The PDK used here is ASAP7 with modified .lib files: the timing, capacitance and power values were changed, while the .lef, .gds and wire RC files are unchanged. All results below are for the modified .lib, and differ from what the original PDK gives.

===== src/rtl/pc_sequencer_if.sv =====
// Instruction-memory bus between the fetch sequencer (master) and memory (slave).
//   req   : fetch request, address valid
//   addr  : fetch address
//   ack   : memory accepts the request and returns rdata in the same cycle
//   rdata : fetched instruction word
interface pc_sequencer_if;
    logic        req;
    logic [31:0] addr;
    logic        ack;
    logic [31:0] rdata;

    modport master (output req, addr, input ack, rdata);
    modport slave  (input req, addr, output ack, rdata);
endinterface


===== src/rtl/pc_sequencer.sv =====
// Fetch-address sequencer: drives the PC register, issues instruction fetches,
// delivers fetched instructions to decode and handles branch redirects.
// Optional feature macro: PCSEQ_EXC_EN adds the exception port (exc_req) and saved PC (epc).
// Ports:
//   clk, rst_n              clock, asynchronous active-low reset
//   pc_in                   current PC from the program counter register
//   pc_write, next_pc       PC register load strobe and value
//   stall                   blocks issue of new fetches
//   branch_valid/_target    one-cycle redirect request
//   exc_req, epc            exception request / saved PC (PCSEQ_EXC_EN only)
//   imem                    instruction-memory bus (master side)
//   fetch_valid, instr, fetch_pc  instruction delivered to decode
// All outputs except epc are combinational from state and inputs.
module pc_sequencer #(
    parameter logic [31:0] RESET_VECTOR = 32'h0000_0000,
    parameter logic [31:0] EXC_VECTOR   = 32'h0000_0004
) (
    input  logic                  clk,
    input  logic                  rst_n,
    input  logic [31:0]           pc_in,
    output logic                  pc_write,
    output logic [31:0]           next_pc,
    input  logic                  stall,
    input  logic                  branch_valid,
    input  logic [31:0]           branch_target,
`ifdef PCSEQ_EXC_EN
    input  logic                  exc_req,
    output logic [31:0]           epc,
`endif
    pc_sequencer_if.master        imem,
    output logic                  fetch_valid,
    output logic [31:0]           instr,
    output logic [31:0]           fetch_pc
);

    localparam logic [31:0] ALIGN_MASK = 32'hFFFF_FFFC;
    localparam logic [31:0] PC_STEP    = 32'd4;

    typedef enum logic [1:0] {BOOT, ISSUE, WAIT} state_t;

    state_t      state_q, state_d;
    logic        pend_q, pend_d;
    logic        pend_exc_q, pend_exc_d;
    logic [31:0] pend_tgt_q, pend_tgt_d;
    logic [31:0] addr_q, addr_d;

    logic        exc;
    logic [31:0] br_tgt;
    logic [31:0] exc_tgt;
    logic        redirect;
    logic [31:0] redirect_tgt;

`ifdef PCSEQ_EXC_EN
    assign exc = exc_req;
`else
    assign exc = 1'b0;
`endif

    // Redirect selection: exception > branch this cycle > pending target.
    assign br_tgt       = branch_target & ALIGN_MASK;
    assign exc_tgt      = EXC_VECTOR & ALIGN_MASK;
    assign redirect     = exc | branch_valid | pend_q;
    assign redirect_tgt = exc ? exc_tgt : (branch_valid ? br_tgt : pend_tgt_q);

    // State register.
    always_ff @(posedge clk or negedge rst_n) begin
        if (!rst_n) begin
            state_q    <= BOOT;
            pend_q     <= 1'b0;
            pend_exc_q <= 1'b0;
            pend_tgt_q <= 32'd0;
            addr_q     <= RESET_VECTOR;
        end else begin
            state_q    <= state_d;
            pend_q     <= pend_d;
            pend_exc_q <= pend_exc_d;
            pend_tgt_q <= pend_tgt_d;
            addr_q     <= addr_d;
        end
    end

    // Next-state and output decode.
    always_comb begin
        state_d     = state_q;
        pend_d      = pend_q;
        pend_exc_d  = pend_exc_q;
        pend_tgt_d  = pend_tgt_q;
        addr_d      = addr_q;
        pc_write    = 1'b0;
        next_pc     = 32'd0;
        imem.req    = 1'b0;
        imem.addr   = 32'd0;
        fetch_valid = 1'b0;
        instr       = 32'd0;
        fetch_pc    = 32'd0;

        case (state_q)
            BOOT: begin
                pc_write = 1'b1;
                next_pc  = RESET_VECTOR;
                state_d  = ISSUE;
            end
            ISSUE: begin
                if (redirect) begin
                    pc_write   = 1'b1;
                    next_pc    = redirect_tgt;
                    pend_d     = 1'b0;
                    pend_exc_d = 1'b0;
                end else if (!stall) begin
                    imem.req  = 1'b1;
                    imem.addr = pc_in;
                    if (imem.ack) begin
                        pc_write    = 1'b1;
                        next_pc     = pc_in + PC_STEP;
                        fetch_valid = 1'b1;
                        instr       = imem.rdata;
                        fetch_pc    = pc_in;
                    end else begin
                        addr_d  = pc_in;
                        state_d = WAIT;
                    end
                end
            end
            WAIT: begin
                // Request stays up until accepted; stall cannot retract it.
                imem.req  = 1'b1;
                imem.addr = addr_q;
                if (imem.ack) begin
                    pc_write    = 1'b1;
                    next_pc     = redirect ? redirect_tgt : addr_q + PC_STEP;
                    fetch_valid = !redirect;
                    instr       = redirect ? 32'd0 : imem.rdata;
                    fetch_pc    = redirect ? 32'd0 : addr_q;
                    pend_d      = 1'b0;
                    pend_exc_d  = 1'b0;
                    state_d     = ISSUE;
                end else if (exc) begin
                    pend_d     = 1'b1;
                    pend_exc_d = 1'b1;
                    pend_tgt_d = exc_tgt;
                end else if (branch_valid && !pend_exc_q) begin
                    // Latest branch wins, but never displaces a pending exception.
                    pend_d     = 1'b1;
                    pend_tgt_d = br_tgt;
                end
            end
            default: begin
                state_d = BOOT;
            end
        endcase

        if (!rst_n) begin
            pc_write    = 1'b0;
            next_pc     = 32'd0;
            imem.req    = 1'b0;
            imem.addr   = 32'd0;
            fetch_valid = 1'b0;
            instr       = 32'd0;
            fetch_pc    = 32'd0;
        end
    end

`ifdef PCSEQ_EXC_EN
    logic [31:0] epc_q, epc_d;

    // epc captures the PC the sequencer would have used had the exception not arrived.
    always_comb begin
        epc_d = epc_q;
        if (exc_req && !pend_exc_q) begin
            case (state_q)
                ISSUE:   epc_d = branch_valid ? br_tgt : (pend_q ? pend_tgt_q : pc_in);
                WAIT:    epc_d = branch_valid ? br_tgt :
                                 (pend_q ? pend_tgt_q : (imem.ack ? addr_q + PC_STEP : addr_q));
                default: epc_d = epc_q;
            endcase
        end
    end

    always_ff @(posedge clk or negedge rst_n) begin
        if (!rst_n) begin
            epc_q <= 32'd0;
        end else begin
            epc_q <= epc_d;
        end
    end

    assign epc = epc_q;
`endif

endmodule

===== src/flat_wrapper.sv =====
// flat-port wrapper written by rule: the top's interface ports become plain ports
module pc_sequencer_flat 
#(
    parameter logic [31:0] RESET_VECTOR = 32'h0000_0000,
    parameter logic [31:0] EXC_VECTOR   = 32'h0000_0004
)
  (clk, rst_n, pc_in, pc_write, next_pc, stall, branch_valid, branch_target, fetch_valid, instr, fetch_pc, imem_req, imem_addr, imem_ack, imem_rdata);
  pc_sequencer_if imem_i ();
  input  logic clk;
  input  logic rst_n;
  input  logic [31:0] pc_in;
  output logic pc_write;
  output logic [31:0] next_pc;
  input  logic stall;
  input  logic branch_valid;
  input  logic [31:0] branch_target;
  output logic fetch_valid;
  output logic [31:0] instr;
  output logic [31:0] fetch_pc;
  output wire logic [$bits(imem_i.req)-1:0] imem_req;
  output wire logic [$bits(imem_i.addr)-1:0] imem_addr;
  input wire logic [$bits(imem_i.ack)-1:0] imem_ack;
  input wire logic [$bits(imem_i.rdata)-1:0] imem_rdata;
  assign imem_req = imem_i.req;
  assign imem_addr = imem_i.addr;
  assign imem_i.ack = imem_ack;
  assign imem_i.rdata = imem_rdata;
  pc_sequencer #(.RESET_VECTOR(RESET_VECTOR), .EXC_VECTOR(EXC_VECTOR)) u_core (.clk(clk), .rst_n(rst_n), .pc_in(pc_in), .pc_write(pc_write), .next_pc(next_pc), .stall(stall), .branch_valid(branch_valid), .branch_target(branch_target), .imem(imem_i), .fetch_valid(fetch_valid), .instr(instr), .fetch_pc(fetch_pc));
endmodule

===== config.mk =====
export PLATFORM = asap7
export DESIGN_NAME = pc_sequencer_flat
export DESIGN_NICKNAME = d
export VERILOG_FILES = /design/src/rtl/pc_sequencer_if.sv /design/src/rtl/pc_sequencer.sv /design/src/flat_wrapper.sv
export SDC_FILE = /design/constraint.sdc
export NUM_CORES = 1
export LEC_CHECK = 0
export ABC_AREA = 1
export BC_NLDM_LIB_FILES = /design/modified/asap7sc7p5t_AO_RVT_FF_nldm_211120.lib /design/modified/asap7sc7p5t_INVBUF_RVT_FF_nldm_220122.lib /design/modified/asap7sc7p5t_OA_RVT_FF_nldm_211120.lib /design/modified/asap7sc7p5t_SIMPLE_RVT_FF_nldm_211120.lib /design/modified/asap7sc7p5t_SEQ_RVT_FF_nldm_220123.lib
export BUFFER_PORTS_ARGS = -buffer_cell BUFx4_ASAP7_75t_R
export CAP_MARGIN = 0
export CELL_PAD_IN_SITES_DETAIL_PLACEMENT = 1
export CELL_PAD_IN_SITES_GLOBAL_PLACEMENT = 1
export CORE_MARGIN = 3
export CORE_UTILIZATION = 40
export CORNER = BC
export CTS_CLUSTER_DIAMETER = 50
export CTS_CLUSTER_SIZE = 16
export DETAILED_ROUTE_END_ITERATION = 10
export GPL_TIMING_DRIVEN = 0
export MAX_ROUTING_LAYER = M5
export PLACE_DENSITY_LB_ADDON = 0.1
export SLEW_MARGIN = 20
export SYNTH_ARGS = -nofsm -noshare
export SYNTH_HDL_FRONTEND = slang
export SYNTH_SLANG_ARGS = --single-unit

===== constraint.sdc =====
# times in ps, capacitances in fF
create_clock -name clk -period 245 [get_ports clk]
set_clock_uncertainty 20 [all_clocks]
set_input_delay 49 -clock clk [delete_from_list [all_inputs] [get_ports clk]]
set_output_delay 49 -clock clk [all_outputs]
set_load 0.5 [all_outputs]

===== asap7_excerpts/config.mk =====
# Excerpt of asap7/config.mk
# A value set with ?= is a default, which the design's own settings replace.
export DONT_USE_CELLS          = *x1p*_ASAP7* *xp*_ASAP7*
export DONT_USE_CELLS          += SDF* ICG*
export MIN_ROUTING_LAYER       ?= M2
export MIN_CLK_ROUTING_LAYER   ?= M4
export MAX_ROUTING_LAYER       ?= M7

===== asap7_excerpts/tech.lef =====
# Excerpt of asap7/lef/asap7_tech_1x_201209.lef
LAYER M1
  TYPE ROUTING ;
  DIRECTION VERTICAL ;
  PITCH 0.036 ;
  WIDTH 0.018 ;
END M1
LAYER M2
  TYPE ROUTING ;
  DIRECTION HORIZONTAL ;
  WIDTH 0.018 ;
  PITCH 0.045 0.036 ;
END M2
LAYER M3
  TYPE ROUTING ;
  DIRECTION VERTICAL ;
  PITCH 0.036 ;
  WIDTH 0.018 ;
END M3
LAYER M4
  TYPE ROUTING ;
  DIRECTION HORIZONTAL ;
  PITCH 0.048 ;
  WIDTH 0.024 ;
END M4
LAYER M5
  TYPE ROUTING ;
  DIRECTION VERTICAL ;
  PITCH 0.048 ;
  WIDTH 0.024 ;
END M5
LAYER M6
  TYPE ROUTING ;
  DIRECTION HORIZONTAL ;
  PITCH 0.064 ;
  WIDTH 0.032 ;
END M6
LAYER M7
  TYPE ROUTING ;
  DIRECTION VERTICAL ;
  PITCH 0.064 ;
  WIDTH 0.032 ;
  TYPE ROUTING ;
  DIRECTION VERTICAL ;
END M7
# Excerpt of asap7/lef/asap7sc7p5t_28_R_1x_220121a.lef
SITE asap7sc7p5t
  CLASS CORE ;
  SIZE 0.054 BY 0.270 ;
END asap7sc7p5t

===== asap7_excerpts/setRC.tcl =====
# Excerpt of asap7/setRC.tcl
# kohm/um and fF/um, for estimates until the routed wires are extracted.
set_layer_rc -layer M2 -resistance 4.62311E-02 -capacitance 1.84542E-01
set_layer_rc -layer M3 -resistance 3.63251E-02 -capacitance 1.53955E-01
set_layer_rc -layer M4 -resistance 2.03083E-02 -capacitance 1.89434E-01
set_layer_rc -layer M5 -resistance 1.93005E-02 -capacitance 1.71593E-01
set_layer_rc -layer M6 -resistance 1.18619E-02 -capacitance 1.76146E-01
set_layer_rc -layer M7 -resistance 1.25311E-02 -capacitance 1.47030E-01
set_wire_rc -signal -resistance 3.23151E-02 -capacitance 1.73323E-01
set_wire_rc -clock -resistance 5.13971E-02 -capacitance 1.44549E-01

===== asap7_excerpts/modified/cells.lib =====
/* modified .lib (not the original values) */
/* Excerpt of the modified library that the flow read. Cells: for some kinds of gate, the type with
   the most total area after synthesis of the first run. Some cells of the worst setup path after
   layout of the first run are included. Some of that path's arcs have their delay table, with only
   the index points near the path's slews and loads. The other tables are samples, cut to their
   first index points. Units and nominal conditions, the same in each file, are given once. Other
   cells, attributes and tables are omitted. */
/* /design/modified/asap7sc7p5t_AO_RVT_FF_nldm_211120.lib (modified) */
library (asap7sc7p5t_AO_RVT_FF_nldm_211120) {
  delay_model : table_lookup;
  capacitive_load_unit (1,ff);
  leakage_power_unit : "1pW";
  time_unit : "1ps";
  voltage_unit : "1V";
  nom_voltage : 0.77;
  lu_table_template (delay_template_7x7_x1) {
    variable_1 : input_net_transition;
    variable_2 : total_output_net_capacitance;
  }
  power_lut_template (power_template_7x7_x1) {
    variable_1 : input_transition_time;
    variable_2 : total_output_net_capacitance;
  }
  cell (AO32x1_ASAP7_75t_R) {
    area : 0.11664;
    leakage_power () {
      value : 179.119;
    }
    pin (Y) {
      direction : output;
      function : "(A1 * A2 * A3) + (B1 * B2)";
      internal_power () {
        related_pin : "B2";
        when : "(!A1 * !A2 * !A3 * B1)";
        rise_power (power_template_7x7_x1) {
          index_1 ("5, 10, 20");
          index_2 ("0.72, 1.44");
          values ( \
            "0.14314, 0.148347", \
            "0.139066, 0.14391", \
            "0.135082, 0.136848" \
          );
        }
      }
    }
    pin (A1) {
      direction : input;
      capacitance : 0.539255;
      rise_capacitance : 0.534502;
      fall_capacitance : 0.539255;
    }
    pin (A2) {
      direction : input;
      capacitance : 0.455645;
      rise_capacitance : 0.455645;
      fall_capacitance : 0.452396;
    }
    pin (A3) {
      direction : input;
      capacitance : 0.501925;
      rise_capacitance : 0.501925;
      fall_capacitance : 0.498417;
    }
    pin (B1) {
      direction : input;
      capacitance : 0.471332;
      rise_capacitance : 0.470604;
      fall_capacitance : 0.471332;
    }
    pin (B2) {
      direction : input;
      capacitance : 0.429796;
      rise_capacitance : 0.429796;
      fall_capacitance : 0.424816;
    }
  }
  cell (AOI21x1_ASAP7_75t_R) {
    area : 0.11664;
    pin (Y) {
      direction : output;
      function : "(!A1 * !B) + (!A2 * !B)";
      timing () {
        related_pin : "A1";
        timing_sense : negative_unate;
        timing_type : combinational;
        cell_fall (delay_template_7x7_x1) {
          index_1 ("10, 20");
          index_2 ("1.44, 2.88");
          values ( \
            "8.60125, 11.3233", \
            "10.8598, 14.0809" \
          );
        }
      }
    }
    pin (A1) {
      direction : input;
      capacitance : 1.2026;
      rise_capacitance : 1.18658;
      fall_capacitance : 1.2026;
    }
    pin (A2) {
      direction : input;
      capacitance : 1.05708;
      rise_capacitance : 1.05617;
      fall_capacitance : 1.05708;
    }
    pin (B) {
      direction : input;
      capacitance : 1.20437;
      rise_capacitance : 1.20437;
      fall_capacitance : 1.20196;
    }
  }
}
/* /design/modified/asap7sc7p5t_INVBUF_RVT_FF_nldm_220122.lib (modified) */
library (asap7sc7p5t_INVBUF_RVT_FF_nldm_211120) {
  lu_table_template (delay_template_7x7_x1) {
    variable_1 : input_net_transition;
    variable_2 : total_output_net_capacitance;
  }
  cell (BUFx2_ASAP7_75t_R) {
    area : 0.0729;
    leakage_power () {
      value : 133.947;
    }
    pin (Y) {
      direction : output;
      function : "A";
    }
    pin (A) {
      direction : input;
      capacitance : 0.611665;
      rise_capacitance : 0.611665;
      fall_capacitance : 0.611308;
    }
  }
  cell (BUFx6f_ASAP7_75t_R) {
    area : 0.1458;
    pin (Y) {
      direction : output;
      function : "A";
      timing () {
        related_pin : "A";
        timing_sense : positive_unate;
        timing_type : combinational;
        cell_rise (delay_template_7x7_x1) {
          index_1 ("10, 20");
          index_2 ("2.88, 5.76");
          values ( \
            "9.5664, 10.834", \
            "11.4678, 12.7501" \
          );
        }
      }
    }
    pin (A) {
      direction : input;
      capacitance : 1.41315;
      rise_capacitance : 1.41315;
      fall_capacitance : 1.4094;
    }
  }
  cell (INVx1_ASAP7_75t_R) {
    area : 0.04374;
    leakage_power () {
      value : 58.7092;
    }
    pin (Y) {
      direction : output;
      function : "!A";
      timing () {
        related_pin : "A";
        timing_sense : negative_unate;
        timing_type : combinational;
        cell_rise (delay_template_7x7_x1) {
          index_1 ("5, 10, 20");
          index_2 ("0.72, 1.44, 2.88");
          values ( \
            "3.75808, 5.18704, 7.98518", \
            "4.82754, 6.40386, 9.18939", \
            "6.34103, 8.43486, 11.7342" \
          );
        }
      }
    }
    pin (A) {
      direction : input;
      capacitance : 0.663205;
      rise_capacitance : 0.663168;
      fall_capacitance : 0.663205;
    }
  }
}
/* /design/modified/asap7sc7p5t_OA_RVT_FF_nldm_211120.lib (modified) */
library (asap7sc7p5t_OA_RVT_FF_nldm_211120) {
  lu_table_template (delay_template_7x7_x1) {
    variable_1 : input_net_transition;
    variable_2 : total_output_net_capacitance;
  }
  cell (OAI21x1_ASAP7_75t_R) {
    area : 0.11664;
    leakage_power () {
      value : 125.457;
    }
    pin (Y) {
      direction : output;
      function : "(!A1 * !A2) + (!B)";
      timing () {
        related_pin : "A1";
        timing_sense : negative_unate;
        timing_type : combinational;
        cell_rise (delay_template_7x7_x1) {
          index_1 ("5, 10, 20, 40");
          index_2 ("1.44, 2.88");
          values ( \
            "8.01363, 11.1275", \
            "9.25294, 12.3763", \
            "11.7386, 15.0843", \
            "15.1975, 19.4917" \
          );
        }
      }
    }
    pin (A1) {
      direction : input;
      capacitance : 1.7225;
      rise_capacitance : 1.7225;
      fall_capacitance : 1.70264;
    }
    pin (A2) {
      direction : input;
      capacitance : 1.4997;
      rise_capacitance : 1.49788;
      fall_capacitance : 1.4997;
    }
    pin (B) {
      direction : input;
      capacitance : 1.91666;
      rise_capacitance : 1.9158;
      fall_capacitance : 1.91666;
    }
  }
}
/* /design/modified/asap7sc7p5t_SIMPLE_RVT_FF_nldm_211120.lib (modified) */
library (asap7sc7p5t_SIMPLE_RVT_FF_nldm_250407) {
  lu_table_template (delay_template_7x7) {
    variable_1 : input_net_transition;
    variable_2 : total_output_net_capacitance;
  }
  power_lut_template (power_template_7x7) {
    variable_1 : input_transition_time;
    variable_2 : total_output_net_capacitance;
  }
  cell (AND2x2_ASAP7_75t_R) {
    area : 0.08748;
    cell_leakage_power : 217.507;
    leakage_power () {
      value : 217.507;
    }
    pin (Y) {
      direction : output;
      function : "(A * B)";
      timing () {
        related_pin : "A";
        timing_sense : positive_unate;
        timing_type : combinational;
        cell_rise (delay_template_7x7) {
          index_1 ("5, 10, 20");
          index_2 ("1.44, 2.88, 5.76");
          values ( \
            "13.7802, 16.1398, 20.2101", \
            "14.7, 17.0573, 21.1223", \
            "16.3415, 18.7114, 22.7883" \
          );
        }
      }
    }
    pin (A) {
      direction : input;
      capacitance : 0.62208;
      rise_capacitance : 0.62208;
      fall_capacitance : 0.60966;
    }
    pin (B) {
      direction : input;
      capacitance : 0.634712;
      rise_capacitance : 0.633753;
      fall_capacitance : 0.634712;
    }
  }
  cell (NAND2x1_ASAP7_75t_R) {
    area : 0.08748;
    cell_leakage_power : 149.697;
    leakage_power () {
      value : 149.697;
    }
    pin (Y) {
      direction : output;
      function : "(!A) + (!B)";
    }
    pin (A) {
      direction : input;
      capacitance : 1.00345;
      rise_capacitance : 1.00345;
      fall_capacitance : 0.972138;
    }
    pin (B) {
      direction : input;
      capacitance : 1.00491;
      rise_capacitance : 1.00341;
      fall_capacitance : 1.00491;
    }
  }
  cell (NAND3x2_ASAP7_75t_R) {
    area : 0.2916;
    pin (Y) {
      direction : output;
      function : "(!A) + (!B) + (!C)";
      timing () {
        related_pin : "B";
        timing_sense : negative_unate;
        timing_type : combinational;
        cell_fall (delay_template_7x7) {
          index_1 ("5, 10, 20");
          index_2 ("2.88, 5.76, 11.52");
          values ( \
            "8.03344, 10.8891, 16.5239", \
            "9.09091, 11.9841, 17.6346", \
            "10.5009, 13.8116, 19.711" \
          );
        }
      }
    }
    pin (A) {
      direction : input;
      capacitance : 2.68872;
      rise_capacitance : 2.67929;
      fall_capacitance : 2.68872;
    }
    pin (B) {
      direction : input;
      capacitance : 2.62347;
      rise_capacitance : 2.62347;
      fall_capacitance : 2.53999;
    }
    pin (C) {
      direction : input;
      capacitance : 2.43409;
      rise_capacitance : 2.43409;
      fall_capacitance : 2.34363;
    }
  }
  cell (NOR2x1_ASAP7_75t_R) {
    area : 0.08748;
    cell_leakage_power : 71.103;
    leakage_power () {
      value : 71.103;
    }
    pin (Y) {
      direction : output;
      function : "(!A * !B)";
      internal_power () {
        related_pin : "B";
        rise_power (power_template_7x7) {
          index_1 ("5, 10");
          index_2 ("0.72, 1.44, 2.88");
          values ( \
            "0.821716, 0.840705, 0.855979", \
            "0.800602, 0.816351, 0.837104" \
          );
        }
      }
    }
    pin (A) {
      direction : input;
      capacitance : 1.02407;
      rise_capacitance : 0.989585;
      fall_capacitance : 1.02407;
    }
    pin (B) {
      direction : input;
      capacitance : 1.03794;
      rise_capacitance : 1.03794;
      fall_capacitance : 1.0361;
    }
  }
  cell (NOR2x2_ASAP7_75t_R) {
    area : 0.1458;
    pin (Y) {
      direction : output;
      function : "(!A * !B)";
      timing () {
        related_pin : "A";
        timing_sense : negative_unate;
        timing_type : combinational;
        cell_rise (delay_template_7x7) {
          index_1 ("10, 20, 40, 80");
          index_2 ("2.88, 5.76");
          values ( \
            "8.92385, 12.2951", \
            "10.6534, 14.3948", \
            "12.9941, 17.4719", \
            "16.0603, 21.7397" \
          );
        }
      }
    }
    pin (A) {
      direction : input;
      capacitance : 1.98181;
      rise_capacitance : 1.91645;
      fall_capacitance : 1.98181;
    }
    pin (B) {
      direction : input;
      capacitance : 2.09299;
      rise_capacitance : 2.09299;
      fall_capacitance : 2.08902;
    }
  }
  cell (OR4x1_ASAP7_75t_R) {
    area : 0.10206;
    cell_leakage_power : 172.774;
    leakage_power () {
      value : 172.774;
    }
    pin (Y) {
      direction : output;
      function : "(A) + (B) + (C) + (D)";
      timing () {
        related_pin : "A";
        timing_sense : positive_unate;
        timing_type : combinational;
        cell_fall (delay_template_7x7) {
          index_1 ("5, 10");
          index_2 ("2.88, 5.76");
          values ( \
            "19.9131, 25.2985", \
            "20.6221, 26.0071" \
          );
        }
      }
    }
    pin (A) {
      direction : input;
      capacitance : 0.663499;
      rise_capacitance : 0.663499;
      fall_capacitance : 0.661934;
    }
    pin (B) {
      direction : input;
      capacitance : 0.619781;
      rise_capacitance : 0.608165;
      fall_capacitance : 0.619781;
    }
    pin (C) {
      direction : input;
      capacitance : 0.618457;
      rise_capacitance : 0.605663;
      fall_capacitance : 0.618457;
    }
    pin (D) {
      direction : input;
      capacitance : 0.636747;
      rise_capacitance : 0.622837;
      fall_capacitance : 0.636747;
    }
  }
  cell (TIEHIx1_ASAP7_75t_R) {
    area : 0.04374;
    cell_leakage_power : 1.4097;
    leakage_power () {
      value : 1.4097;
    }
    pin (H) {
      direction : output;
      function : "1";
    }
  }
  cell (XOR2x2_ASAP7_75t_R) {
    area : 0.16038;
    cell_leakage_power : 201.882;
    leakage_power () {
      value : 201.882;
    }
    pin (Y) {
      direction : output;
      function : "(A * !B) + (!A * B)";
      timing () {
        related_pin : "A";
        timing_sense : non_unate;
        timing_type : combinational;
        cell_rise (delay_template_7x7) {
          index_1 ("5, 10");
          index_2 ("1.44, 2.88");
          values ( \
            "23.2362, 25.8367", \
            "24.7122, 27.3169" \
          );
        }
      }
    }
    pin (A) {
      direction : input;
      capacitance : 0.946035;
      rise_capacitance : 0.872783;
      fall_capacitance : 0.946035;
    }
    pin (B) {
      direction : input;
      capacitance : 1.02765;
      rise_capacitance : 1.02765;
      fall_capacitance : 1.02144;
    }
  }
}
/* /design/modified/asap7sc7p5t_SEQ_RVT_FF_nldm_220123.lib (modified) */
library (asap7sc7p5t_SEQ_RVT_FF_nldm_220123) {
  lu_table_template (delay_template_7x7) {
    variable_1 : input_net_transition;
    variable_2 : total_output_net_capacitance;
  }
  power_lut_template (passive_power_template_7x1) {
    variable_1 : input_transition_time;
  }
  cell (DFFASRHQNx1_ASAP7_75t_R) {
    area : 0.37908;
    leakage_power () {
      value : 274.566;
    }
    pin (QN) {
      direction : output;
      function : "IQN";
      timing () {
        related_pin : "CLK";
        timing_sense : non_unate;
        timing_type : rising_edge;
        cell_fall (delay_template_7x7) {
          index_1 ("5, 10, 20, 40");
          index_2 ("2.88, 5.76");
          values ( \
            "37.8728, 45.6758", \
            "39.1185, 46.9192", \
            "41.3903, 49.1913", \
            "44.7417, 52.5491" \
          );
        }
      }
    }
    pin (CLK) {
      direction : input;
      capacitance : 0.714476;
      rise_capacitance : 0.714476;
      fall_capacitance : 0.7142;
      internal_power () {
        when : "(!D * !RESETN * !SETN * !QN)";
        rise_power (passive_power_template_7x1) {
          index_1 ("5, 10");
          values ( \
            "0.652275, 0.642837" \
          );
        }
      }
    }
    pin (D) {
      direction : input;
      capacitance : 0.885269;
      rise_capacitance : 0.885269;
      fall_capacitance : 0.881126;
    }
    pin (RESETN) {
      direction : input;
      capacitance : 1.14013;
      rise_capacitance : 1.14013;
      fall_capacitance : 1.13643;
    }
    pin (SETN) {
      direction : input;
      capacitance : 1.65353;
      rise_capacitance : 1.6502;
      fall_capacitance : 1.65353;
    }
    ff (IQN,IQNN) {
      clear : "!SETN";
      clocked_on : "CLK";
      next_state : "!D";
      preset : "!RESETN";
    }
  }
}

Results with the modified .lib:
---- Use of the excerpt's cells after synthesis of the first run ----
instances and area
  cell              count  area of all instances (µm²)
  DFFASRHQNx1       65     24.640
  AO32x1            85     9.914
  NOR2x1            107    9.360
  NAND2x1           98     8.573
  AND2x2            86     7.523
  AOI21x1           49     5.715
  OAI21x1           42     4.899
  BUFx2             67     4.884
  INVx1             74     3.237
  OR4x1             28     2.858
  NOR2x2            15     2.187
  XOR2x2            2      0.321
  BUFx6f            2      0.292
  NAND3x2           1      0.292
  TIEHIx1           1      0.044
  other types (19)  249    24.990
  total             971    109.729

---- Cell delays on the worst setup path of the routed design of the first run ----
With extracted wires. A load is pins plus wire; the timer also models wire resistance, so a delay can differ from the table's value at that load.
start of the path
  path kind ............................... flip-flop to output port
  launch clock arrival .................... 38.4 ps
arc by arc
  cell         arc        edge in and out  input wire delay (ps)  input transition (ps)  fanout  load capacitance (fF)  cell delay (ps)
  DFFASRHQNx1  CLK to QN  rise to fall     0.0                    18.0                   3       3.72                   43.0
  NOR2x2       A to Y     fall to rise     0.5                    26.2                   3       4.77                   13.8
  BUFx6f       A to Y     rise to rise     0.3                    19.3                   1       2.97                   11.2
  NAND3x2      B to Y     rise to fall     0.5                    5.4                    2       4.48                   9.5
  BUFx6f       A to Y     fall to fall     0.3                    17.9                   3       3.87                   12.1
  OR4x1        A to Y     fall to fall     0.6                    5.8                    3       4.30                   22.3
  OAI21x1      A2 to Y    fall to rise     0.9                    20.3                   1       1.10                   9.9
  NOR2x1       A to Y     rise to fall     0.1                    11.9                   1       3.36                   13.4
  OAI21x1      A1 to Y    fall to rise     1.0                    20.0                   1       1.66                   12.2
  AOI21x1      A1 to Y    rise to fall     0.2                    15.1                   1       1.65                   10.1
  BUFx4f       A to Y     fall to fall     0.3                    15.8                   1       0.78                   11.0
end of the path
  data arrival time ....................... 211.8 ps
  required time ........................... 176.0 ps
  setup slack ............................. -35.8 ps

Results with the modified .lib:
==> metrics.cfg, run 1 <==
[global_route]
grt_pass1_wl_um = 6700
grt_pass1_vias = 10466
grt_max_degree = 26
grt_use_total_pct = 14.1
grt_overflow = 0

[clock_network]
cts_root_buf = BUFx4
clock_latency_ps = 38
cts_made_buffers = 9
htree_levels = 3
cts_tree = done
cts.clk_slew.worst_paths_ps = 19
cts.sinks = 65
cts_buffer_depth = 2

[power]
power_density_nw_per_um2 = 19300
ir_drop_uv = 9470
p_leak_nw = 196
fin_total_pwr_mw = 3.09

[worst_setup_path]
worstPathRequired_ps = 176
cp_slowest_cell = DFFASRHQNx1
crit_path_end_kind = output port
r2r.worst_path.cells = 11
cpPeakStageDelay_ps = 43
arrival_ps = 212
startpoint_type = flip-flop
reg2reg_from = u_core.pend_q$_DFFE_PN0P_
r2r_slack_ps = 30
cp_max_fo = 3
timing.rr.end = u_core.addr_q[11]$_DFFE_PN0P_
path_class = reg2out
crit_path_cell_trace = NOR2x2 -> BUFx6f -> NAND3x2 -> BUFx6f -> OR4x1 -> OAI21x1 -> NOR2x1 -> OAI21x1 -> AOI21x1 -> BUFx4f

[route]
drt_iter0_drc = 246
detailroute.wirelength.m4_um = 592
drc = 0
wirelength_um = 4870
detail_route.first_pass.iterations = 5
drt-m2-wl_um = 1580
drtAntennaViolNets = 0
wl_per_cell_um = 3.27
vias_per_cell = 7.66
dr_total_vias = 11403
wl_m3_um = 2410

[yosys]
synth_seq_cells = 65
yosysUniqueCellTypes = 34
syn_area_per_cell_sq_um = 0.113
synth.area.top_cells = DFFASRHQNx1 22%, AO32x1 9.0%, NOR2x1 8.5%
synthArstFlopShare_pct = 100
synth_flop_cell = DFFASRHQNx1
yosysSeqAreaShare_pct = 22.5
yosys.area.top_type = DFFASRHQNx1
ys.warnings.count = 1
synth_top_area_share_pct = 22.5
synth_area_sq_um = 110
syn_inst = 971

[placement]
hpwlAfterDp_um = 3760
gp_congestion = 0.697
portBuffers = 225
dpl-instance-area_sq_um = 139
dpl.cell_count = 1380

[floorplanning]
io_pins = 232
core.rowCount = 60
die_x_um = 22.6
initial_core_util_pct = 41.0
chipHeight_um = 22.6
coreArea_sq_um = 268
dieArea_sq_um = 509

[hold_path]
hold_path_end = u_core.pend_tgt_q[11]$_DFFE_PN0P_
whs_path_depth = 2
min_path_type = in2reg
min_from = branch_target[11]

[layout]
design_area_sq_um = 160
area_growth_syn_to_layout_pct = 46.1
diodes = 0
fin_cells = 1488
fin_nets = 1464
drive_gt1_share_pct = 47.7

[job]
drv_cap = 0

[outcome]
violations = setup timing
status = complete, but fails checks

[timing]
setup_viol = 130
slew_violations = 0
rsz0062_at_grt = yes
timing.slew.headroom_pct = 70.8
hold_violations = 0
finalSetupTns_ps = -3271
tightest_slew_ps = 93.6
fin_crit_ps = 281
fmax_mhz = 3560
finalCritPeriodShare_pct = 115
setup_ws_ps = -35.8

critical path, delay by kind of cell (launching register included):
kind	cells	cell delay, ps
AOI/OAI and AO/OA	3	32
and+or+nand+nor	4	59
DFF	1	43
buffers and inverters	3	34
what timing repair did:
| action | CTS | global route |
|---|---|---|
| endpoints found under the hold margin | 10 | 0 |
| resized for setup | 251 | 107 |
| setup buffers | 53 | 37 |
| endpoints found under the setup margin | 131 | 131 |
| pin swaps | 119 | 95 |
| hold buffers | 4 | 0 |
| cloned | 7 | 3 |
registers in the layout (all words and copies together) (netlist names):
name / cells
u_core.addr_q: 32
u_core.pend_tgt_q: 30
u_core.state_q: 2
u_core.pend_q: 1
cells in the final DEF, fill, tap and decap left out, types with 6 or more instances in the layout:
master	count
BUFx4	108
NOR2x1	95
BUFx6f	93
NAND2x1	91
BUFx4f	90
AO32x1	85
INVx1	71
AND2x2	67
DFFASRHQNx1	65
TIEHIx1	65
AO21x1	63
BUFx3	59
AOI21x1	49
BUFx2	47
OA21x2	45
OAI21x1	42
AND3x1	41
AND2x4	28
OR4x1	28
NOR2x2	27
OA211x2	26
NAND2x2	15
INVx2	11
OR2x2	9
OR3x1	6
BUFx12f	6
cell type report:
type / instances / area (sq um)
clock buffers: 15 / 2.93
flip-flops and latches: 65 / 24.6
inverters: 86 / 4.10
multi-input cells: 742 / 77.9
clock inverters: 1 / 0.117
tie cells: 65 / 2.84
repair buffers: 322 / 36.9
plain buffers: 72 / 7.39
well taps: 120 / 3.50
fillers: 2074 / 107
routing by layer:
layer,up-vias,share of wire (%),GRT usage [%]
M4,198,12,3.98
M6,0,0,-
M3,860,50,22.7
M5,0,5.8,3.99
M2,6234,32,21.9
M1,4111,-,-
M7,-,0,-
cells by family after synthesis:
group / share of synthesized area [%]
flip-flops: 22.5
XOR/XNOR: 0.598
AO/OA/AOI/OAI: 31.7
buffers and inverters: 9.00
AND/OR/NAND/NOR: 36.2
other: 0.0399
metrics by stage:
step                util (%)  setup slack, ps  hold slack [ps]
finish                  59.9            -35.8             4.42
global route            59.9            -40.7             3.40
CTS                     57.6            -32.5             2.41
detailed placement      51.9            -41.3             23.1
global placement        51.9            -38.7             22.0
floorplan                  -             16.9             15.3
cell usage after synthesis (2+ instances only):
cell type / count
OR2x2: 9
AOI22x1: 4
BUFx2: 67
AO32x1: 85
AND2x2: 86
OR4x1: 28
INVx1: 74
AO22x1: 3
BUFx4f: 2
AOI21x1: 49
OA21x2: 45
OR3x1: 6
OAI21x1: 42
AND2x4: 9
INVx2: 12
BUFx3: 6
NAND3x1: 5
AND3x1: 46
NOR2x2: 15
DFFASRHQNx1: 65
NAND2x2: 8
OA211x2: 26
BUFx6f: 2
XOR2x2: 2
NAND2x1: 98
NOR2x1: 107
AO21x1: 63
worst max path at each step:
| stage | depth (start not counted) | endpoint | slack (ps) | from |
|---|---|---|---|---|
| 2_1_floorplan | 9 | next_pc[10] | 17 | pc_in[6] |
| 3_3_place_gp | 7 | instr[25] | -39 | rst_n |
| 3_5_place_dp | 7 | instr[22] | -41 | rst_n |
| 4_1_cts | 10 | next_pc[16] | -32 | u_core.pend_q$_DFFE_PN0P_ |
| 5_1_grt | 10 | next_pc[24] | -41 | u_core.addr_q[3]$_DFFE_PN0P_ |
| 6_report | 10 | next_pc[24] | -36 | u_core.addr_q[3]$_DFFE_PN0P_ |
power by group:
part / leakage [nW] / internal [mW] / switching (mW)
Clock: 4.40 / 0.696 / 0.216
Sequential: 11.2 / 0.929 / 0.0986
Combinational: 181 / 0.688 / 0.464
Power figures use the tool's default switching activity.
==> run 2: changes to the inputs <==
--- a/config.mk
+++ b/config.mk
@@ -20,6 +20,7 @@
 export GPL_TIMING_DRIVEN = 0
 export MAX_ROUTING_LAYER = M5
 export PLACE_DENSITY_LB_ADDON = 0.1
+export SETUP_SLACK_MARGIN = 10.0
 export SLEW_MARGIN = 20
 export SYNTH_ARGS = -nofsm -noshare
 export SYNTH_HDL_FRONTEND = slang
Results with the modified .lib:
==> run 2 against run 1 <==
  * Critical path depth up 2
  * Critical endpoint is now next_pc[16]
  * Largest cell class unchanged
  * The flow still finishes with violations (setup timing)
  * Die area unchanged
  * Fmax up 0.19%
==> metrics.cfg, run 2 (synthesis gave the netlist of run 1 again) <==
[power]
ir_drop_uv = 9490  ; +0.21%
fin_total_pwr_mw = 3.11  ; +0.62%
power_density_nw_per_um2 = 19300  ; -0.15%
p_leak_nw = 198  ; +0.92%

[route]
drc = 0  ; unchanged
vias_per_cell = 7.72  ; +0.72%
wl_per_cell_um = 3.30  ; +0.97%
drt_iter0_drc = 286  ; +16%
dr_total_vias = 11555  ; +1.3%
detail_route.first_pass.iterations = 4  ; -1
wirelength_um = 4950  ; +1.6%
drtAntennaViolNets = 0  ; unchanged

[timing]
hold_violations = 0  ; unchanged
fmax_mhz = 3570  ; +0.19%
finalCritPeriodShare_pct = 114  ; -0.22 points
timing.slew.headroom_pct = 65.8  ; -5.0 points
rsz0062_at_grt = yes
fin_crit_ps = 280  ; -0.534 ps
setup_ws_ps = -35.2  ; +0.534 ps
tightest_slew_ps = 109  ; +15.9 ps
finalSetupTns_ps = -3333  ; -62.2 ps
setup_viol = 131  ; +0.77%
slew_violations = 0  ; unchanged

[global_route]
grt_pass1_wl_um = 6740  ; +0.64%
grt_max_degree = 21  ; -19%
grt_pass1_vias = 10463  ; -0.029%
grt_use_total_pct = 14.2  ; +0.12 points
grt_overflow = 0  ; unchanged

[layout]
fin_cells = 1497  ; +0.60%
top_register = u_core.addr_q
area_growth_syn_to_layout_pct = 47.2
n_fill_cell = 2090  ; +0.77%
drive_gt1_share_pct = 47.9  ; +0.27 points
top_regs = u_core.addr_q x32, u_core.pend_tgt_q x30, u_core.state_q x2
layout_common_cells = 103 x BUFx4, 95 x NOR2x1, 95 x BUFx6f
largest_reg_flops = 32  ; unchanged
fin_nets = 1473  ; +0.61%
diodes = 0  ; unchanged
layout_commonest_cell = BUFx4
final_core_util_pct = 60.4  ; +0.46 points

[clock_network]
cts.sinks = 65  ; unchanged
htree_levels = 3  ; unchanged
cts_root_buf = BUFx4
cts_buffer_depth = 2  ; unchanged
cts.clk_slew.worst_paths_ps = 18  ; about the same
clock_latency_ps = 38  ; about the same
cts_tree = done
cts_made_buffers = 9  ; unchanged

[worst_setup_path]
arrival_ps = 211  ; about the same
r2r.worst_path.cells = 12  ; +1
cp_max_fo = 5  ; +2
crit_path_end_kind = output port
path_class = reg2out
startpoint_type = flip-flop
worstPathRequired_ps = 176  ; about the same

[floorplanning]
core.rowCount = 60  ; unchanged
coreArea_sq_um = 268  ; unchanged
die_x_um = 22.6  ; unchanged
chipHeight_um = 22.6  ; unchanged
dieArea_sq_um = 509  ; unchanged
io_pins = 232  ; unchanged
initial_core_util_pct = 41.0  ; unchanged

[placement]
dpl.cell_count = 1380  ; unchanged
hpwlAfterDp_um = 3760  ; unchanged
portBuffers = 225  ; unchanged
gp_congestion = 0.697  ; unchanged

[outcome]
violations = setup timing
status = complete, but fails checks

[job]
drv_cap = 0  ; unchanged

[hold_path]
min_path_type = in2async

run 2: timing repair:
action                                 CTS  global route
setup endpoints to repair              131           131
gates cloned                             7             2
resized for setup                      253           101
endpoints found under the hold margin   10             0
pin swaps                              120           108
setup buffers                           53            36
hold buffers                             4             0
run 2: path summary, 6_finish.rpt:
path | slack [ps] | from | end
min reg2reg | 24 | u_core.pend_q$_DFFE_PN0P_ | u_core.pend_q$_DFFE_PN0P_
min in group clk | 5 | branch_target[11] | u_core.pend_tgt_q[11]$_DFFE_PN0P_
max reg2reg | 26 | u_core.pend_q$_DFFE_PN0P_ | u_core.addr_q[11]$_DFFE_PN0P_
max | -35 | u_core.state_q[0]$_DFFE_PN0P_ | next_pc[16]
min | 0.8 | rst_n | u_core.pend_tgt_q[31]$_DFFE_PN0P_
max in group asynchronous | 169 | rst_n | u_core.addr_q[27]$_DFFE_PN0P_
run 2: final cells by class:
type	instances	area (sq um)	share of cell area [%]
timing repair buffer	327	37.4	23.2
tie	65	2.84	1.76
sequential	65	24.6	15.3
tap	120	3.50	2.17
buffer	76	7.95	4.92
clock inverter	1	0.117	0.0722
clock buffer	15	2.93	1.81
multi-input combinational	742	78.0	48.3
inverter	86	4.10	2.54
run 2: where the power goes:
group | total [mW] | internal, mW | leakage (nW) | switching (mW)
Sequential | 1.03 | 0.929 | 11.2 | 0.0995
Clock | 0.911 | 0.696 | 4.40 | 0.215
Combinational | 1.17 | 0.703 | 182 | 0.468
Total | 3.11 | 2.33 | 198 | 0.782
run 2: critical path, stage by stage (launching register included):
cell and delay (ps):
DFFASRHQNx1 39, INVx2 9, NOR2x2 11, BUFx6f 11
INVx3 4, NOR2x2 9, NOR2x2 11, NOR2x2 14
NAND2x2 14, OAI21x1 9, AOI21x1 10, AOI21x1 12
BUFx4f 12
run 2: through the flow:
step | hold slack [ps] | setup WS, ps | instance area [sq um]
after detailed placement | 23.1 | -41.3 | 139
after global routing | 1.61 | -40.3 | 162
after floorplan | 15.3 | 16.9 | 113
after global placement | 22.0 | -38.7 | 139
after CTS | 1.59 | -32.5 | 154
final | 0.819 | -35.2 | 162
run 2: routing by layer:
layer / wire length (um) / part of all wire (%) / track usage [%] / vias to the layer above
M1: - / - / - / 4129
M2: 1580 / 32 / 22.0 / 6302
M3: 2450 / 50 / 23.2 / 918
M4: 623 / 13 / 4.09 / 206
M5: 285 / 5.8 / 3.77 / 0
M6: 0 / 0 / - / 0
M7: 0 / 0 / - / -
==> run 3: changes to the inputs <==
--- a/config.mk
+++ b/config.mk
@@ -5,7 +5,6 @@
 export SDC_FILE = /design/constraint.sdc
 export NUM_CORES = 1
 export LEC_CHECK = 0
-export ABC_AREA = 1
 export BC_NLDM_LIB_FILES = /design/modified/asap7sc7p5t_AO_RVT_FF_nldm_211120.lib /design/modified/asap7sc7p5t_INVBUF_RVT_FF_nldm_220122.lib /design/modified/asap7sc7p5t_OA_RVT_FF_nldm_211120.lib /design/modified/asap7sc7p5t_SIMPLE_RVT_FF_nldm_211120.lib /design/modified/asap7sc7p5t_SEQ_RVT_FF_nldm_220123.lib
 export BUFFER_PORTS_ARGS = -buffer_cell BUFx4_ASAP7_75t_R
 export CAP_MARGIN = 0
Results with the modified .lib:
==> run 3 against run 2 <==
  * Fmax shrank 5.4%
  * Via count shrank 5.5%
  * Cell area shrank 6.2%
  * First-iteration DRC count grew 3.1%
  * Sequential power is essentially flat
  * Sequential share of layout area grew 1.0 points
  * Critical path depth shrank 4
  * Global-route usage grew 0.59 points
  * Hold slack gained 2.8 ps
  * The run still ends with setup timing unresolved
==> metrics.cfg, run 3 <==
[outcome]
status = complete, but fails checks
violations = setup timing

[clock_network]
cts.clk_slew.worst_paths_ps = 17  ; about the same
clock_latency_ps = 39  ; about the same
cts.sinks = 65  ; unchanged
cts_made_buffers = 9  ; unchanged
cts_root_buf = BUFx4
cts_tree = done
cts_buffer_depth = 2  ; unchanged
htree_levels = 3  ; unchanged

[layout]
n_fill_cell = 1829  ; -12%
layout_commonest_cell = BUFx6f
final_core_util_pct = 65.1  ; +4.8 points
drive_gt1_share_pct = 54.4  ; +6.4 points
area_growth_syn_to_layout_pct = 59.3
layout_common_cells = 106 x BUFx6f, 102 x AO21x1, 99 x BUFx4f
top_register = u_core.addr_q
top_regs = u_core.addr_q x32, u_core.pend_tgt_q x30, u_core.state_q x2
multi_input_area_sq_um = 66.6  ; -15%
regArea_sq_um = 24.6  ; unchanged
diodes = 0  ; unchanged
fin_nets = 1343  ; -8.8%
largest_reg_flops = 32  ; unchanged
fin_cells = 1359  ; -9.2%

[yosys]
synth_flop_cell = DFFASRHQNx1
synth.area.top_cells = DFFASRHQNx1 26%, AND2x2 11%, AO32x1 10%
syn_area_per_cell_sq_um = 0.117  ; +3.9%
yosysUniqueCellTypes = 38  ; +12%
syn_inst = 810  ; -17%
yosysMostFrequentCell = AND2x2
ys.warnings.count = 1  ; unchanged
yosys.area.top_type = DFFASRHQNx1
synthArstFlopShare_pct = 100  ; unchanged
synth_top_area_share_pct = 25.9  ; +3.4 points
synth-compound-area-share_pct = 28.7  ; -3.0 points
yosys-top-cells-count = 123 x AND2x2, 102 x AO21x1, 82 x AO32x1, 73 x NOR2x1, 65 x DFFASRHQNx1
synth_seq_cells = 65  ; unchanged
yosysSeqAreaShare_pct = 25.9  ; +3.4 points
synth-adder-area-share_pct = 0  ; unchanged
synth_area_sq_um = 95.1  ; -13%
synthXorXnorAreaFrac_pct = 6.15  ; +5.5 points
synth-simple-area-share_pct = 31.1  ; -5.1 points
synth_comb_area_leader = simple AND/OR/NAND/NOR gates

[floorplanning]
die_x_um = 21.4  ; -5.1%
core.rowCount = 56  ; -6.7%
io_pins = 232  ; unchanged
chipHeight_um = 21.4  ; -5.1%
dieArea_sq_um = 459  ; -9.9%
initial_core_util_pct = 40.9  ; -0.11 points
coreArea_sq_um = 233  ; -13%

[worst_setup_path]
r2r_slack_ps = 22  ; -5 ps
reg2reg_from = u_core.state_q[1]$_DFFE_PN0P_
timing.rr.end = u_core.addr_q[25]$_DFFE_PN0P_
arrival_ps = 227  ; +16 ps
crit_path_end_kind = output port
worstPathRequired_ps = 176  ; about the same
cp_max_fo = 5  ; unchanged
path_class = reg2out
startpoint_type = flip-flop
r2r.worst_path.cells = 10  ; -2

[timing]
fin_crit_ps = 296  ; +16.1 ps
slew_violations = 0  ; unchanged
setup_viol = 130  ; -0.76%
rsz0062_at_grt = yes
fmax_mhz = 3370  ; -5.4%
setup_ws_ps = -51.4  ; -16.1 ps
finalSetupTns_ps = -4247  ; -913 ps
finalCritPeriodShare_pct = 121  ; +6.6 points
hold_violations = 0  ; unchanged
tightest_slew_ps = 115  ; +5.14 ps
timing.slew.headroom_pct = 64.2  ; -1.6 points

[route]
drt_iter0_drc = 295  ; +3.1%
detail_route.first_pass.iterations = 4  ; unchanged
dr_total_vias = 10919  ; -5.5%
drtAntennaViolNets = 0  ; unchanged
wirelength_um = 4760  ; -3.8%
vias_per_cell = 8.03  ; +4.1%
wl_per_cell_um = 3.50  ; +6.0%
drc = 0  ; unchanged

[power]
power_density_nw_per_um2 = 19000  ; -1.5%
ir_drop_uv = 6800  ; -28%
p_switching_mw = 0.738  ; -5.7%
p_sw_share_pct = 25.7  ; +0.52 points
comb_power_share_pct = 43.7  ; +6.1 points
clkPwrFrac_pct = 21.2  ; -8.1 points
seq_power_share_pct = 35.1  ; +2.0 points
p_int_mw = 2.14  ; -8.2%
p_leak_nw = 198  ; +0.15%

[hold_path]
min_path_type = in2reg
whs_path_depth = 2
hold_path_end = u_core.addr_q[8]$_DFFE_PN0P_
min_from = pc_in[8]

[placement]
dp_worst_setup_slack_ps = -47.1  ; -5.88 ps
hpwlAfterDp_um = 3210  ; -15%
gp_congestion = 0.678  ; -2.7%
portBuffers = 228  ; +1.3%
dpl.cell_count = 1214  ; -12%

[global_route]
grt_use_total_pct = 14.8  ; +0.59 points
grt_pass1_wl_um = 6360  ; -5.7%
grt_pass1_vias = 9818  ; -6.2%
grt_overflow = 0  ; unchanged
grt_max_degree = 29  ; +38%

[job]
drv_cap = 0  ; unchanged

-- run 3: cell types whose count changed in the layout (fill, tap and decap cells not counted), sizes merged, moves of 17 or more --
cell	delta
AND2	+30
AO21	+39
AOI21	-47
BUF	+22
INV	-36
NAND2	-88
NOR2	-49
OA211	-24
OAI21	-19
OR3	+21
OR4	-18
XOR2	+17
-- run 3: worst max-delay path by stage --
| stage | start | endpoint |
|---|---|---|
| floorplan | pc_in[18] | next_pc[29] |
| CTS | u_core.addr_q[14]$_DFFE_PN0P_ | next_pc[23] |
| global route | u_core.addr_q[9]$_DFFE_PN0P_ | next_pc[23] |
| global placement | rst_n | next_pc[11] |
| finish | u_core.addr_q[9]$_DFFE_PN0P_ | next_pc[23] |
| detailed placement | rst_n | next_pc[20] |
-- run 3: critical path, stage by stage, from the launching register on --
cell and delay [ps]:
DFFASRHQNx1 39, OR3x2 19, OR5x1 24, BUFx6f 11, OR4x1 24, XNOR2x1 19
AO21x1 16, AO32x2 25, BUFx4f 10
-- run 3: logic make-up (layout without fill, tap and decap cells) --
group / after synthesis / count (layout)
simple gates: 325 / 325
other cells: 1 / 65
compound gates: 263 / 263
buf+inv: 120 / 493
flops: 65 / 65
xor+xnor: 36 / 36
-- run 3: final cells by class --
| class | instances | share of cell area [%] |
|---|---|---|
| Clock buffer | 11 | 1.05 |
| Tie cell | 65 | 1.88 |
| Timing Repair Buffer | 357 | 27.0 |
| Clock inverter | 5 | 0.625 |
| Multi-Input combinational cell | 624 | 43.9 |
| Inverter | 48 | 1.50 |
| Tap cell | 112 | 2.16 |
| Sequential cell | 65 | 16.3 |
| Buffer | 72 | 5.54 |
-- run 3: layer usage --
layer  track usage, %  wire length, um  up-vias
M7                  -                0        -
M6                  -                0        0
M5               3.60              288        0
M4               4.80              678      232
M3               24.8             2380     1084
M2               21.9             1420     5907
M1                  -                -     3696
-- run 3: metrics by stage --
step / hold slack [ps] / total power [mW] / instance area, sq um
final: 3.60 / 2.88 / 152
after global routing: 1.18 / 2.91 / 152
after CTS: 1.58 / 2.78 / 148
after detailed placement: 22.9 / 1.90 / 126
after global placement: 22.5 / 1.90 / 126
after floorplan: 15.3 / 1.59 / 99.5
-- run 3: what timing repair did --
action                     4_1_cts  5_1_grt
resized for setup              315       61
hold endpoints to repair        28        0
pin swaps                      168      110
hold buffers                     3        0
setup endpoints to repair      131      131
gates cloned                    13        1
setup buffers                   93       20
-- run 3: power by group through the flow --
stage / clock network, mW / registers [mW] / logic (mW)
floorplan: 0 / 1.05 / 0.543
global placement: 0 / 1.06 / 0.832
detailed placement: 0 / 1.07 / 0.838
CTS: 0.608 / 1.01 / 1.16
global route: 0.621 / 1.01 / 1.28
finish: 0.610 / 1.01 / 1.26
